<file path="config.mk">
export PLATFORM = ihp-sg13g2
export DESIGN_NAME = regfile_ctrl
export DESIGN_NICKNAME = d
export VERILOG_FILES = /design/src/rtl/regfile_pkg.sv /design/src/rtl/rr_arbiter.sv /design/src/rtl/regfile_ctrl.sv
export SDC_FILE = /design/constraint.sdc
export NUM_CORES = 1
export LEC_CHECK = 0
export BUFFER_PORTS_ARGS = -buffer_cell sg13g2_buf_2
export CAP_MARGIN = 20
export CORE_MARGIN = 20
export CORE_UTILIZATION = 56
export DETAILED_ROUTE_END_ITERATION = 8
export PLACE_DENSITY = 0.83
export SLEW_MARGIN = 40
export SYNTH_ARGS = -nofsm -noshare
export SYNTH_HDL_FRONTEND = slang
export SYNTH_SLANG_ARGS = --single-unit
</file>
<file path="constraint.sdc">
create_clock -name clk -period 2 [get_ports clk]
set_clock_uncertainty 0.05 [all_clocks]
set_input_delay 0.3 -clock clk [delete_from_list [all_inputs] [get_ports clk]]
set_output_delay 0.3 -clock clk [all_outputs]
set_load 0.02 [all_outputs]
</file>
<file path="src/rtl/regfile_pkg.sv">
// Shared constants and types for the Raisin64 register file controller.
package regfile_pkg;

    localparam int REG_BITS = 6;
    localparam int DATA_W   = 64;
    localparam int NUM_REGS = 64;
    localparam int ZERO_REG = 0;

    typedef logic [REG_BITS-1:0] reg_idx_t;
    typedef logic [DATA_W-1:0]   reg_data_t;

endpackage

</file>
<file path="src/rtl/rr_arbiter.sv">
// Round-robin arbiter: combinational one-hot grant, pointer advances past the winner.
module rr_arbiter #(
    parameter int N     = 3,
    parameter int IDX_W = (N > 1) ? $clog2(N) : 1
) (
    input  logic             clk,
    input  logic             rst_n,
    input  logic [N-1:0]     req,
    output logic [N-1:0]     grant,
    output logic [IDX_W-1:0] grant_idx,
    output logic             grant_any
);

    logic [IDX_W-1:0] ptr;
    int               scan;

    // Scan from the pointer upward, wrapping, and take the first requester.
    always_comb begin
        grant     = '0;
        grant_idx = '0;
        grant_any = 1'b0;
        scan      = 0;
        for (int k = 0; k < N; k++) begin
            scan = int'(ptr) + k;
            if (scan >= N) begin
                scan = scan - N;
            end
            if (!grant_any && req[scan]) begin
                grant[scan] = 1'b1;
                grant_idx   = IDX_W'(scan);
                grant_any   = 1'b1;
            end
        end
    end

    always_ff @(posedge clk or negedge rst_n) begin
        if (!rst_n) begin
            ptr <= '0;
        end else if (grant_any) begin
            ptr <= (int'(grant_idx) == N - 1) ? '0 : grant_idx + 1'b1;
        end
    end

endmodule

</file>
<file path="src/rtl/regfile_ctrl.sv">
// Register file controller: write-port arbitration, pending-write scoreboard and issue stall.
// Optional macro REGCTRL_WB_BYPASS_EN lets issue proceed past a register being written this cycle.
module regfile_ctrl #(
    parameter int NUM_SRC  = 3,
    parameter int DATA_W   = 64,
    parameter int REG_BITS = 6
) (
    input  logic                         clk,
    input  logic                         rst_n,
    input  logic [NUM_SRC-1:0]           wb_valid,
    output logic [NUM_SRC-1:0]           wb_ready,
    input  logic [NUM_SRC*REG_BITS-1:0]  wb_rn,
    input  logic [NUM_SRC*DATA_W-1:0]    wb_data,
    output logic                         w_en,
    output logic [REG_BITS-1:0]          w_rn,
    output logic [DATA_W-1:0]            w_data,
    input  logic                         iss_valid,
    output logic                         iss_ready,
    input  logic [REG_BITS-1:0]          iss_rs1,
    input  logic [REG_BITS-1:0]          iss_rs2,
    input  logic [REG_BITS-1:0]          iss_rd,
    input  logic                         iss_has_rd,
    output logic                         sb_err
);

    import regfile_pkg::*;

    localparam int SRC_W = (NUM_SRC > 1) ? $clog2(NUM_SRC) : 1;
    localparam int NREGS = 2 ** REG_BITS;

    logic [NUM_SRC-1:0]  grant;
    logic [SRC_W-1:0]    grant_idx;
    logic                grant_any;
    logic [REG_BITS-1:0] sel_rn;
    logic [DATA_W-1:0]   sel_data;
    logic [NREGS-1:0]    pending;
    logic [NREGS-1:0]    busy;
    logic [NREGS-1:0]    clr_vec;
    logic [NREGS-1:0]    set_vec;
    logic                iss_stall;
    logic                iss_fire;

    rr_arbiter #(
        .N     (NUM_SRC),
        .IDX_W (SRC_W)
    ) u_arb (
        .clk       (clk),
        .rst_n     (rst_n),
        .req       (wb_valid),
        .grant     (grant),
        .grant_idx (grant_idx),
        .grant_any (grant_any)
    );

    assign wb_ready = grant;
    assign sel_rn   = wb_rn[grant_idx*REG_BITS +: REG_BITS];
    assign sel_data = wb_data[grant_idx*DATA_W +: DATA_W];

    // A grant to r0 is consumed by the arbiter but never reaches the register file.
    always_ff @(posedge clk or negedge rst_n) begin
        if (!rst_n) begin
            w_en   <= 1'b0;
            w_rn   <= '0;
            w_data <= '0;
        end else if (grant_any && int'(sel_rn) != ZERO_REG) begin
            w_en   <= 1'b1;
            w_rn   <= sel_rn;
            w_data <= sel_data;
        end else begin
            w_en   <= 1'b0;
        end
    end

    always_comb begin
        busy    = pending;
`ifdef REGCTRL_WB_BYPASS_EN
        if (w_en) begin
            busy[w_rn] = 1'b0;
        end
`endif
        busy[0] = 1'b0;
    end

    assign iss_stall = iss_valid & (busy[iss_rs1] | busy[iss_rs2] | (iss_has_rd & busy[iss_rd]));
    assign iss_ready = ~iss_stall;
    assign iss_fire  = iss_valid & iss_ready;

    always_comb begin
        clr_vec = '0;
        set_vec = '0;
        if (w_en) begin
            clr_vec[w_rn] = 1'b1;
        end
        if (iss_fire && iss_has_rd && int'(iss_rd) != ZERO_REG) begin
            set_vec[iss_rd] = 1'b1;
        end
    end

    // Set is applied after clear so a same-cycle reissue of the written register stays pending.
    always_ff @(posedge clk or negedge rst_n) begin
        if (!rst_n) begin
            pending <= '0;
            sb_err  <= 1'b0;
        end else begin
            pending <= ((pending & ~clr_vec) | set_vec) & {{(NREGS-1){1'b1}}, 1'b0};
            sb_err  <= sb_err | (w_en & ~pending[w_rn]);
        end
    end

endmodule

</file>
==> results of run 1 <==
[registers in the layout, indices dropped and copies added (netlist names)]
signal and cells:
pending 63, u_arb.ptr 2, w_en 1, w_rn 6
sb_err 1, w_data 64
[worst paths after layout]
kind | startpoint | to | slack [ns] | cells past startpoint
setup / recovery | iss_rs1[2] | iss_ready | 0.0005 | 8
max in group asynchronous | rst_n | pending[53]$_DFF_PN0_ | 1.07 | 4
min in group clk | wb_data[177] | w_data[49]$_DFFE_PN0P_ | 0.18 | 5
hold / removal | rst_n | w_data[16]$_DFFE_PN0P_ | 0.13 | 1
hold reg to reg | w_data[22]$_DFFE_PN0P_ | w_data[22]$_DFFE_PN0P_ | 0.28 | 2
setup reg to reg | u_arb.ptr[1]$_DFFE_PN0P_ | w_data[29]$_DFFE_PN0P_ | 0.08 | 11
[worst max-delay path, stage by stage]
cell and delay [ns]:
buf_2 0.15, buf_1 0.22, mux4_1 0.28, mux4_1 0.20
a21oi_1 0.11, a21oi_1 0.09, a221oi_1 0.16, buf_2 0.14
[per-stage QoR]
stage,TNS (ns),util
finish,0,0.716
global route,-0.210,0.716
CTS,0,0.712
detailed placement,-8.84,0.666
global placement,-0.358,0.666
floorplan,0,-
[routing by layer]
layer | track usage | share of wire
Metal5 | 0 | 0.0028
Metal4 | 0.0136 | 0.087
Metal3 | 0.231 | 0.44
Metal2 | 0.355 | 0.47
[kinds of logic (layout without fill, tap and decap cells)]
family	count (synthesis)	in the layout	share of synthesized area
flops	137	137	0.332
xor+xnor	1	1	0.000718
buf+inv	180	670	0.101
compound gates	335	335	0.164
simple gates	635	635	0.293
mux	80	80	0.109
[area by class of cell]
class                           count  area, um^2  share of cell area
Timing Repair Buffer              588        5260               0.209
Sequential cell                   137        6740               0.268
Clock buffer                       49        1500              0.0598
Multi-Input combinational cell   1051       11500               0.456
Inverter                           24         131             0.00519
Clock inverter                      9        49.0             0.00195
[what timing repair did]
item | CTS | global route
pin swaps | 5 | 13
gates resized for setup | 15 | 33
setup endpoints to repair | 4 | 67
setup buffers | 3 | 11
[cell usage after synthesis, types with 2 or more instances]
library cell,instances
buf_1,75
o21ai_1,206
nand3b_1,6
or4_1,4
or2_1,3
buf_16,7
nor2b_1,211
buf_4,23
a21o_1,9
and2_1,23
nor2_1,23
nor4_2,3
nand4_1,74
a21oi_1,21
inv_1,24
mux2_1,41
nand2b_1,12
buf_8,18
buf_2,33
nor4_1,67
a221oi_1,15
dfrbpq_1,137
nor3_2,2
mux4_1,38
nand2_1,98
nand3_1,88
and3_1,4
a22oi_1,83
or3_1,3
nor3_1,13
[report_power, final]
part	switching, mW	internal (mW)
registers	0.833	4.96
clock network	1.02	2.38
logic	2.20	1.92
total	4.05	9.26
==> flow_metrics.env, run 1 <==
export IMPL_outcome="finished, violations left"
export IMPL_violations="fanout limit"
export IMPL_max_freq_mhz=500
export IMPL_crit_path_max_fanout=6
export IMPL_wl_um=60500
export IMPL_yosys_area_top_type="dfrbpq_1"
export IMPL_synth_ff_type="dfrbpq_1"
export IMPL_startpoint_type="primary input"
export IMPL_setup_viol=0
export IMPL_final_setup_worst_slack_ns=0.000454
export IMPL_stdcell_count=1858
export IMPL_path_class="primary input to primary output"
export IMPL_cp_arrival_ns=1.65
export IMPL_crit_required_ns=1.65
export IMPL_placed_area_mm2=0.0234
export IMPL_root_buffer="buf_8"
export IMPL_powerDensity_mw_per_mm2=529
export IMPL_dp_cells=1786
export IMPL_worst_hold_path_type="primary input to asynchronous set/reset pin"
export IMPL_yosys_top_cells_area="dfrbpq_1 (33%), nor2b_1 (9.5%), o21ai_1 (9.2%), mux4_1 (7.2%), a22oi_1 (4.5%)"
export IMPL_wl_metal4_um=5290
export IMPL_metal2_length_um=28600
export IMPL_syn_inst=1368
export IMPL_design_area_mm2=0.0252
export IMPL_coreArea_mm2=0.0351
export IMPL_vdd_drop_max_uv=12500
export IMPL_grt_antenna_before_repair=0
export IMPL_port_buffers=310
export IMPL_grt_pass1_vias=12500
export IMPL_p_leak_nw=816
export IMPL_numCtsBuffers=49
export IMPL_final_cell_mix="buf_2 (369), nor2b_1 (210), o21ai_1 (206)"
export IMPL_grt_usage=0.146
export IMPL_num_nets_final=2086
export IMPL_post_drt_wl_per_cell_um=32.5
export IMPL_cts_sinks=137
export IMPL_area_growth_pct=24.4
export IMPL_synth_nets=1603
export IMPL_drc=0
export IMPL_drt_iter0_drc=1214
export IMPL_drv_cap=0
export IMPL_io_pins=311
export IMPL_synth_seq_cells=137
export IMPL_num_tap_cells=0
export IMPL_drive_gt1_frac=0.253
export IMPL_wl_metal3_um=26400
export IMPL_preCtsSetupSlack_ns=-0.128
export IMPL_row_count=49
export IMPL_drv_fanout=1
export IMPL_htree_levels=5
export IMPL_fin_crit_sh=1.00
export IMPL_yosys_warnings=1
export IMPL_worst_pin_slew_ns=0.412
export IMPL_slew_limit_headroom=0.836
export IMPL_start_util=0.576
export IMPL_vias=13100
export IMPL_final_hold_viol_count=0
export IMPL_total_power_mw=13.3
export IMPL_endpoint_kind="primary output"
export IMPL_cts_buffer_depth=3
export IMPL_mostFrequentLayoutCell="buf_2"
export IMPL_synthDistinctLibCells=34
export IMPL_dr_pass1_iters=5
export IMPL_avgSynthCellArea_um2=14.8
export IMPL_synth_top_area_share=0.332
export IMPL_num_antenna_cells=0
export IMPL_die_x_um=230
export IMPL_die_y_um=230
export IMPL_drv_slew=0
export IMPL_dieArea_mm2=0.0529
export IMPL_fillers=1621
export IMPL_routabilityCongestion=0.632
export IMPL_grt_overflow=0
export IMPL_cts_tree="built"
export IMPL_rsz0062_at_grt="yes"
export IMPL_syn_area_mm2=0.0202
export IMPL_min_period_ns=2.00
export IMPL_ant_nets=0
export IMPL_ctsHoldBuffers=0
export IMPL_grt_max_degree=17
export IMPL_grt_pass1_wl_um=89200
export IMPL_dp_final_hpwl_um=47700
export IMPL_clk_pin_slew_ns=0.03
export IMPL_yosysSeqAreaShare=0.332
export IMPL_routed_via_density=7.07
export IMPL_clock_latency_ns=0.37
export IMPL_timing_hold_ws_ns=0.134
No activity file was read; power rests on OpenSTA's default activity.
==> run 2, diff against run 1 <==
- ABC_AREA: not set -> 1
- CORE_MARGIN: 20 -> 35
- CORE_UTILIZATION: 56 -> 55
==> run 2 against run 1 <==
Compared with the run above:
- the flow finishes with violations (fanout limit, setup timing)
- synthesized cell count grew 13%
- highest routed layer unchanged
- largest cell class unchanged
- clock power is essentially flat
- critical endpoint is now w_data[5]$_DFFE_PN0P_
- wire length grew 8.0%
- critical path type is now flip-flop to flip-flop
- first-iteration DRC count grew 16%
==> flow_metrics.env, run 2 <==
export IMPL_outcome="finished, violations left"
export IMPL_violations="fanout limit, setup timing"
export IMPL_root_buffer="buf_8"
export IMPL_largest_reg_flops=64
export IMPL_drv_cap=0
export IMPL_synth_most_common_cell="nor2_1"
export IMPL_p_int_mw=12.5
export IMPL_synth_ff_type="dfrbpq_1"
export IMPL_worst_hold_path_type="primary input to flip-flop"
export IMPL_synth_nets=1784
export IMPL_start_util=0.561
export IMPL_synthDistinctLibCells=28
export IMPL_io_pins=311
export IMPL_p_leak_nw=745
export IMPL_cp_num_buf_inv=5
export IMPL_power_switching_mw=7.88
export IMPL_final_cell_mix="buf_2 (348), nor2_1 (320), nand3_1 (200)"
export IMPL_multi_input_area_mm2=0.0104
export IMPL_setup_viol=2
export IMPL_num_tap_cells=0
export IMPL_cts_buffer_depth=3
export IMPL_crit_path_max_fanout=8
export IMPL_cp_arrival_ns=2.21
export IMPL_powerDensity_mw_per_mm2=811
export IMPL_startpoint_type="flip-flop"
export IMPL_clock_latency_ns=0.37
export IMPL_yosys_warnings=1
export IMPL_grt_usage=0.122
export IMPL_final_util=0.750
export IMPL_min_period_ns=2.02
export IMPL_vdd_drop_max_uv=20100
export IMPL_grt_overflow=0
export IMPL_slew_limit_headroom=0.851
export IMPL_synth_common_cells="nor2_1 (332), nand2_1 (209), nand3_1 (200)"
export IMPL_crit_top_cell="nand2_2"
export IMPL_crit_family="simple AND/OR/NAND/NOR gates"
export IMPL_area_growth_pct=33.8
export IMPL_yosys_top_cells_area="dfrbpq_1 (36%), nor2_1 (13%), nand3_1 (9.7%), nand2_1 (8.1%), o21ai_1 (5.9%)"
export IMPL_tns_ns=-0.0180
export IMPL_num_antenna_cells=0
export IMPL_drive_gt1_frac=0.310
export IMPL_grt_max_degree=17
export IMPL_fillers=1461
export IMPL_final_setup_worst_slack_ns=-0.0163
export IMPL_total_power_mw=20.3
export IMPL_rsz0062_at_grt="yes"
export IMPL_top_usage_layer="Metal2"
export IMPL_post_drt_wl_per_cell_um=31.9
export IMPL_synth_seq_cells=137
export IMPL_yosys_area_top_type="dfrbpq_1"
export IMPL_htree_levels=5
export IMPL_mostFrequentLayoutCell="buf_2"
export IMPL_use_metal4=0.00524
export IMPL_routabilityCongestion=0.639
export IMPL_endpoint_kind="flip-flop"
export IMPL_drc=0
export IMPL_row_count=48
export IMPL_dp_cells=1958
export IMPL_dp_final_hpwl_um=51200
export IMPL_synth_top_area_share=0.358
export IMPL_final_hold_viol_count=0
export IMPL_port_buffers=310
export IMPL_path_class="flip-flop to flip-flop"
export IMPL_num_nets_final=2278
export IMPL_ant_nets=0
export IMPL_cp_slowest_stage_delay_ns=0.21
export IMPL_critPathSlowestCell="dfrbpq_2"
export IMPL_reg_top3="w_data x64, pending x63, w_rn x6"
export IMPL_pwr_share_clk=0.169
export IMPL_crit_required_ns=2.19
export IMPL_grt_antenna_before_repair=0
export IMPL_timing_hold_ws_ns=0.164
export IMPL_max_freq_mhz=496
export IMPL_syn_area_mm2=0.0188
export IMPL_fin_crit_sh=1.01
export IMPL_dieArea_mm2=0.0649
export IMPL_yosysSeqAreaShare=0.358
export IMPL_drv_fanout=1
export IMPL_dr_pass1_iters=5
export IMPL_grt_pass1_vias=12200
export IMPL_routed_via_density=6.47
export IMPL_worstPathCellList="xor2_1 -> buf_2 -> nor2b_2 -> nor2b_2 -> nor3_2 -> nor2_2 -> buf_8 -> buf_1 -> nand3b_1 -> nand2_1 -> nor2b_2 -> nand2_2 -> nand2_2 -> buf_8 -> buf_8 -> nand2_2 -> nand2_2"
export IMPL_metal3_usage=0.204
export IMPL_worst_pin_slew_ns=0.374
export IMPL_clk_pin_slew_ns=0.03
export IMPL_avgSynthCellArea_um2=12.1
export IMPL_drt_iter0_drc=1405
export IMPL_stdcell_count=2050
export IMPL_ff_latch_area_mm2=0.00674
export IMPL_die_y_um=255
export IMPL_syn_inst=1549
export IMPL_die_x_um=255
export IMPL_gr_usage_metal2=0.289
export IMPL_drv_slew=0
export IMPL_wl_um=65300
export IMPL_largest_register="w_data"
export IMPL_seqPwrFrac=0.339
export IMPL_cts_tree="built"
export IMPL_swShare=0.387
export IMPL_coreArea_mm2=0.0334
export IMPL_numCtsBuffers=49
export IMPL_p_comb_frac=0.493
export IMPL_grt_pass1_wl_um=91100
export IMPL_vias=13300
export IMPL_cts_sinks=137
[run 2: cell families (layout without fill, tap and decap cells)]
group                     Yosys count  count (layout)  share of synthesized area
AOI/OAI and AO/OA                 232             232                      0.116
DFF                               137             137                      0.358
buffers and inverters             217             718                      0.101
and+or+nand+nor                   961             961                      0.424
xor gates and xnor gates            2               2                    0.00155
[run 2: worst min-delay path, delay by kind of cell]
family / cells / cell delay [ns]
and+or+nand+nor: 4 / 0.18
buffers and inverters: 1 / 0.06
[run 2: worst paths after layout]
| kind | cells past startpoint | slack, ns | start | to |
|---|---|---|---|---|
| max reg2reg | 17 | -0.02 | u_arb.ptr[1]$_DFFE_PN0P_ | w_data[5]$_DFFE_PN0P_ |
| min | 5 | 0.16 | wb_data[63] | w_data[63]$_DFFE_PN0P_ |
| min reg2reg | 2 | 0.23 | w_data[14]$_DFFE_PN0P_ | w_data[14]$_DFFE_PN0P_ |
| min in group asynchronous | 2 | 0.28 | rst_n | w_data[36]$_DFFE_PN0P_ |
| max in group asynchronous | 4 | 1.12 | rst_n | pending[55]$_DFF_PN0_ |
| max | 17 | -0.02 | u_arb.ptr[1]$_DFFE_PN0P_ | w_data[5]$_DFFE_PN0P_ |
[run 2: layout make-up]
cell class,count,area share
Clock buffer,49,0.0600
Sequential cell,137,0.269
Multi-Input combinational cell,1195,0.416
Inverter,112,0.0256
Clock inverter,9,0.00195
Timing Repair Buffer,548,0.228
[run 2: repair_timing]
| item | 4_1_cts | 5_1_grt |
|---|---|---|
| gates resized for setup | 12 | 123 |
| hold buffers | 0 | 0 |
| endpoints found under the setup margin | 6 | 80 |
| setup buffers | 11 | 26 |
| pin swaps | 6 | 35 |
[run 2: through the flow]
stage | worst slack, ns | area (um^2)
finish | -0.0163 | 25100
global route | -0.128 | 25100
CTS | 0.00620 | 24300
detailed placement | -0.0164 | 22600
global placement | 0.0541 | 22600
floorplan | 0.284 | 18800
[run 2: power by group through the flow]
| stage | clock network, mW | registers (mW) | logic, mW |
|---|---|---|---|
| 3_5_place_dp | 0 | 6.80 | 8.46 |
| 6_report | 3.43 | 6.89 | 10.0 |
| 5_1_grt | 3.55 | 6.98 | 10.8 |
| 2_1_floorplan | 0 | 6.83 | 5.42 |
| 3_3_place_gp | 0 | 6.75 | 8.23 |
| 4_1_cts | 3.40 | 6.80 | 8.73 |
[run 2: metal layers]
metal | up-vias | wire length (um)
Metal5 | - | 173
Metal4 | 32 | 5940
Metal3 | 900 | 29700
Metal2 | 6123 | 29500
Metal1 | 6214 | -
==> run 3, diff against run 2 <==
- CORE_ASPECT_RATIO: not set -> 0.5
- CORE_UTILIZATION: 55 -> 56
- SYNTH_HIERARCHICAL: not set -> 1
==> run 3 against run 2 <==
Compared with the run above:
- first-iteration DRC count fell by 4.4%
- maximum frequency fell by 6.5%
- critical path type unchanged
- sequential share of layout area fell by 0.66 points
- sequential power fell by 3.6%
- largest cell class unchanged
- global-route usage fell by 1.0 points
- sequential cell count did not move
- combinational power fell by 12%
- total power fell by 7.3%
- wire length fell by 2.7%
- critical path depth fell by 2
- the flow still finishes with violations (fanout limit, setup timing)
- clock power barely moved
==> flow_metrics.env, run 3 <==
export IMPL_grt_pass1_wl_um=88200
export IMPL_setup_viol=69
export IMPL_seqPwrFrac=0.352
export IMPL_clock_latency_ns=0.37
export IMPL_design_area_mm2=0.0257
export IMPL_grt_max_degree=17
export IMPL_synth_mux_area_frac=0
export IMPL_max_freq_mhz=464
export IMPL_violations="fanout limit, setup timing"
export IMPL_synth_nets=1789
export IMPL_die_y_um=202
export IMPL_mostFrequentLayoutCell="buf_2"
export IMPL_largest_register="w_data"
export IMPL_p_comb_frac=0.467
export IMPL_worst_pin_slew_ns=0.347
export IMPL_fin_crit_sh=1.08
export IMPL_die_x_um=334
export IMPL_slew_limit_headroom=0.862
export IMPL_syn_inst=1554
export IMPL_yosys_top_cells_area="dfrbpq_1 (34%), nand2_1 (11%), nand3_1 (11%), nand2b_1 (6.3%), nand2_2 (5.1%)"
export IMPL_port_buffers=310
export IMPL_drive_gt1_frac=0.308
export IMPL_yosys_area_top_type="dfrbpq_1"
export IMPL_stdcell_count=2058
export IMPL_startpoint_type="flip-flop"
export IMPL_worst_hold_path_type="primary input to flip-flop"
export IMPL_dp_cells=1968
export IMPL_yosysSeqAreaShare=0.344
export IMPL_cts_sinks=137
export IMPL_synth_common_cells="nand2_1 (296), nand3_1 (232), dfrbpq_1 (137)"
export IMPL_drc=0
export IMPL_crit_path_max_fanout=8
export IMPL_synth_top_area_share=0.344
export IMPL_grt_overflow=0
export IMPL_grt_usage=0.112
export IMPL_dp_final_hpwl_um=50100
export IMPL_wl_um=63600
export IMPL_avgSynthCellArea_um2=12.6
export IMPL_drv_fanout=1
export IMPL_num_tap_cells=0
export IMPL_ant_nets=0
export IMPL_synth_seq_cells=137
export IMPL_synth_comb_area_leader="simple AND/OR/NAND/NOR gates"
export IMPL_num_nets_final=2285
export IMPL_grt_antenna_before_repair=0
export IMPL_cts_tree="built"
export IMPL_clk_pin_slew_ns=0.03
export IMPL_final_cell_mix="buf_2 (338), nand2_1 (291), nand3_1 (232)"
export IMPL_routabilityCongestion=0.584
export IMPL_routed_via_density=6.34
export IMPL_final_setup_worst_slack_ns=-0.157
export IMPL_power_switching_mw=6.98
export IMPL_endpoint_kind="flip-flop"
export IMPL_outcome="finished, violations left"
export IMPL_syn_area_mm2=0.0195
export IMPL_vdd_drop_max_uv=14500
export IMPL_root_buffer="buf_8"
export IMPL_vias=13100
export IMPL_drv_slew=0
export IMPL_crit_required_ns=2.20
export IMPL_grt_pass1_vias=11900
export IMPL_synth_xor_xnor_area_share=0.00149
export IMPL_num_antenna_cells=0
export IMPL_start_util=0.576
export IMPL_powerDensity_mw_per_mm2=734
export IMPL_synthDistinctLibCells=31
export IMPL_path_class="flip-flop to flip-flop"
export IMPL_drt_iter0_drc=1343
export IMPL_min_period_ns=2.16
export IMPL_dieArea_mm2=0.0675
export IMPL_cp_arrival_ns=2.36
export IMPL_pwr_share_clk=0.182
export IMPL_dr_pass1_iters=7
export IMPL_post_drt_wl_per_cell_um=30.9
export IMPL_reg_top3="w_data x64, pending x63, w_rn x6"
export IMPL_rsz0062_at_grt="yes"
export IMPL_final_util=0.759
export IMPL_p_leak_nw=728
export IMPL_swShare=0.370
export IMPL_p_int_mw=11.9
export IMPL_synth_ff_type="dfrbpq_1"
export IMPL_synth_compound_area_frac=0.147
export IMPL_drv_cap=0
export IMPL_yosys_warnings=4
export IMPL_io_pins=311
export IMPL_area_growth_pct=31.8
export IMPL_coreArea_mm2=0.0339
export IMPL_htree_levels=5
export IMPL_synth_most_common_cell="nand2_1"
export IMPL_yosys_area_share_simple=0.401
export IMPL_final_hold_viol_count=0
export IMPL_row_count=34
export IMPL_largest_reg_flops=64
export IMPL_total_power_mw=18.9
export IMPL_cts_buffer_depth=3
export IMPL_numCtsBuffers=49
export IMPL_placed_area_mm2=0.0230
-- run 3: kinds of logic (layout without fill, tap and decap cells) --
group,Yosys count,in the layout
compound gates,284,284
simple gates,916,916
buf+inv,215,719
flops,137,137
xor+xnor,2,2
-- run 3: what timing repair did --
action,in CTS,in global routing
resized for setup,32,98
hold buffers,0,0
setup buffers,7,24
pin swaps,7,13
endpoints found under the setup margin,68,73
-- run 3: worst paths after layout --
| path | slack [ns] | start | end | depth (start not counted) |
|---|---|---|---|---|
| max in group asynchronous | 1.15 | rst_n | w_data[53]$_DFFE_PN0P_ | 4 |
| worst min register to register | 0.25 | sb_err$_DFF_PN0_ | sb_err$_DFF_PN0_ | 1 |
| worst min-delay path | 0.13 | wb_data[179] | w_data[51]$_DFFE_PN0P_ | 4 |
| min in group asynchronous | 0.15 | rst_n | pending[54]$_DFF_PN0_ | 1 |
| worst max register to register | -0.16 | u_arb/ptr[0]$_DFFE_PN0P_ | w_data[50]$_DFFE_PN0P_ | 15 |
| worst max-delay path | -0.16 | u_arb/ptr[0]$_DFFE_PN0P_ | w_data[50]$_DFFE_PN0P_ | 15 |
-- run 3: through the flow --
stage,hold slack [ns],worst slack (ns),setup TNS (ns)
after detailed placement,0.224,-0.156,-6.65
after floorplan,0.243,0.0146,0
after global placement,0.228,-0.0920,-2.66
after global routing,0.113,-0.304,-16.91
final,0.134,-0.157,-8.41
after CTS,0.112,-0.0200,-0.0887
-- run 3: critical path, stage by stage, from the launching register on --
cell      delay [ns]
dfrbpq_2        0.22
xor2_1          0.18
nor2b_1         0.11
nor2_1          0.12
nor3_2          0.07
nor2b_2         0.07
nand2_2         0.10
buf_2           0.11
nor2_2          0.12
buf_1           0.10
buf_1           0.13
buf_1           0.18
buf_1           0.21
nand2_1         0.12
a21oi_2         0.10
a21o_1          0.08
-- run 3: layout make-up --
cell class	count	area (um^2)
clock buffers	50	1510
clock inverters	9	49.0
fillers	1537	8160
inverters	116	697
multi-input cells	1202	11000
flip-flops and latches	137	6740
repair buffers	544	5680
-- run 3: power groups by stage --
stage                     Combinational [mW]  Clock (mW)  Sequential [mW]
final                                   8.80        3.42             6.64
after global routing                    9.50        3.55             6.72
after CTS                               7.79        3.41             6.55
after detailed placement                7.50           0             6.58
after global placement                  7.35           0             6.56
after floorplan                         4.60           0             6.60
-- run 3: per-layer routing --
| metal | wire length [um] | GRT usage |
|---|---|---|
| Metal2 | 33500 | 0.296 |
| Metal3 | 24200 | 0.161 |
| Metal4 | 5570 | 0.00461 |
| Metal5 | 261 | 0.0000501 |
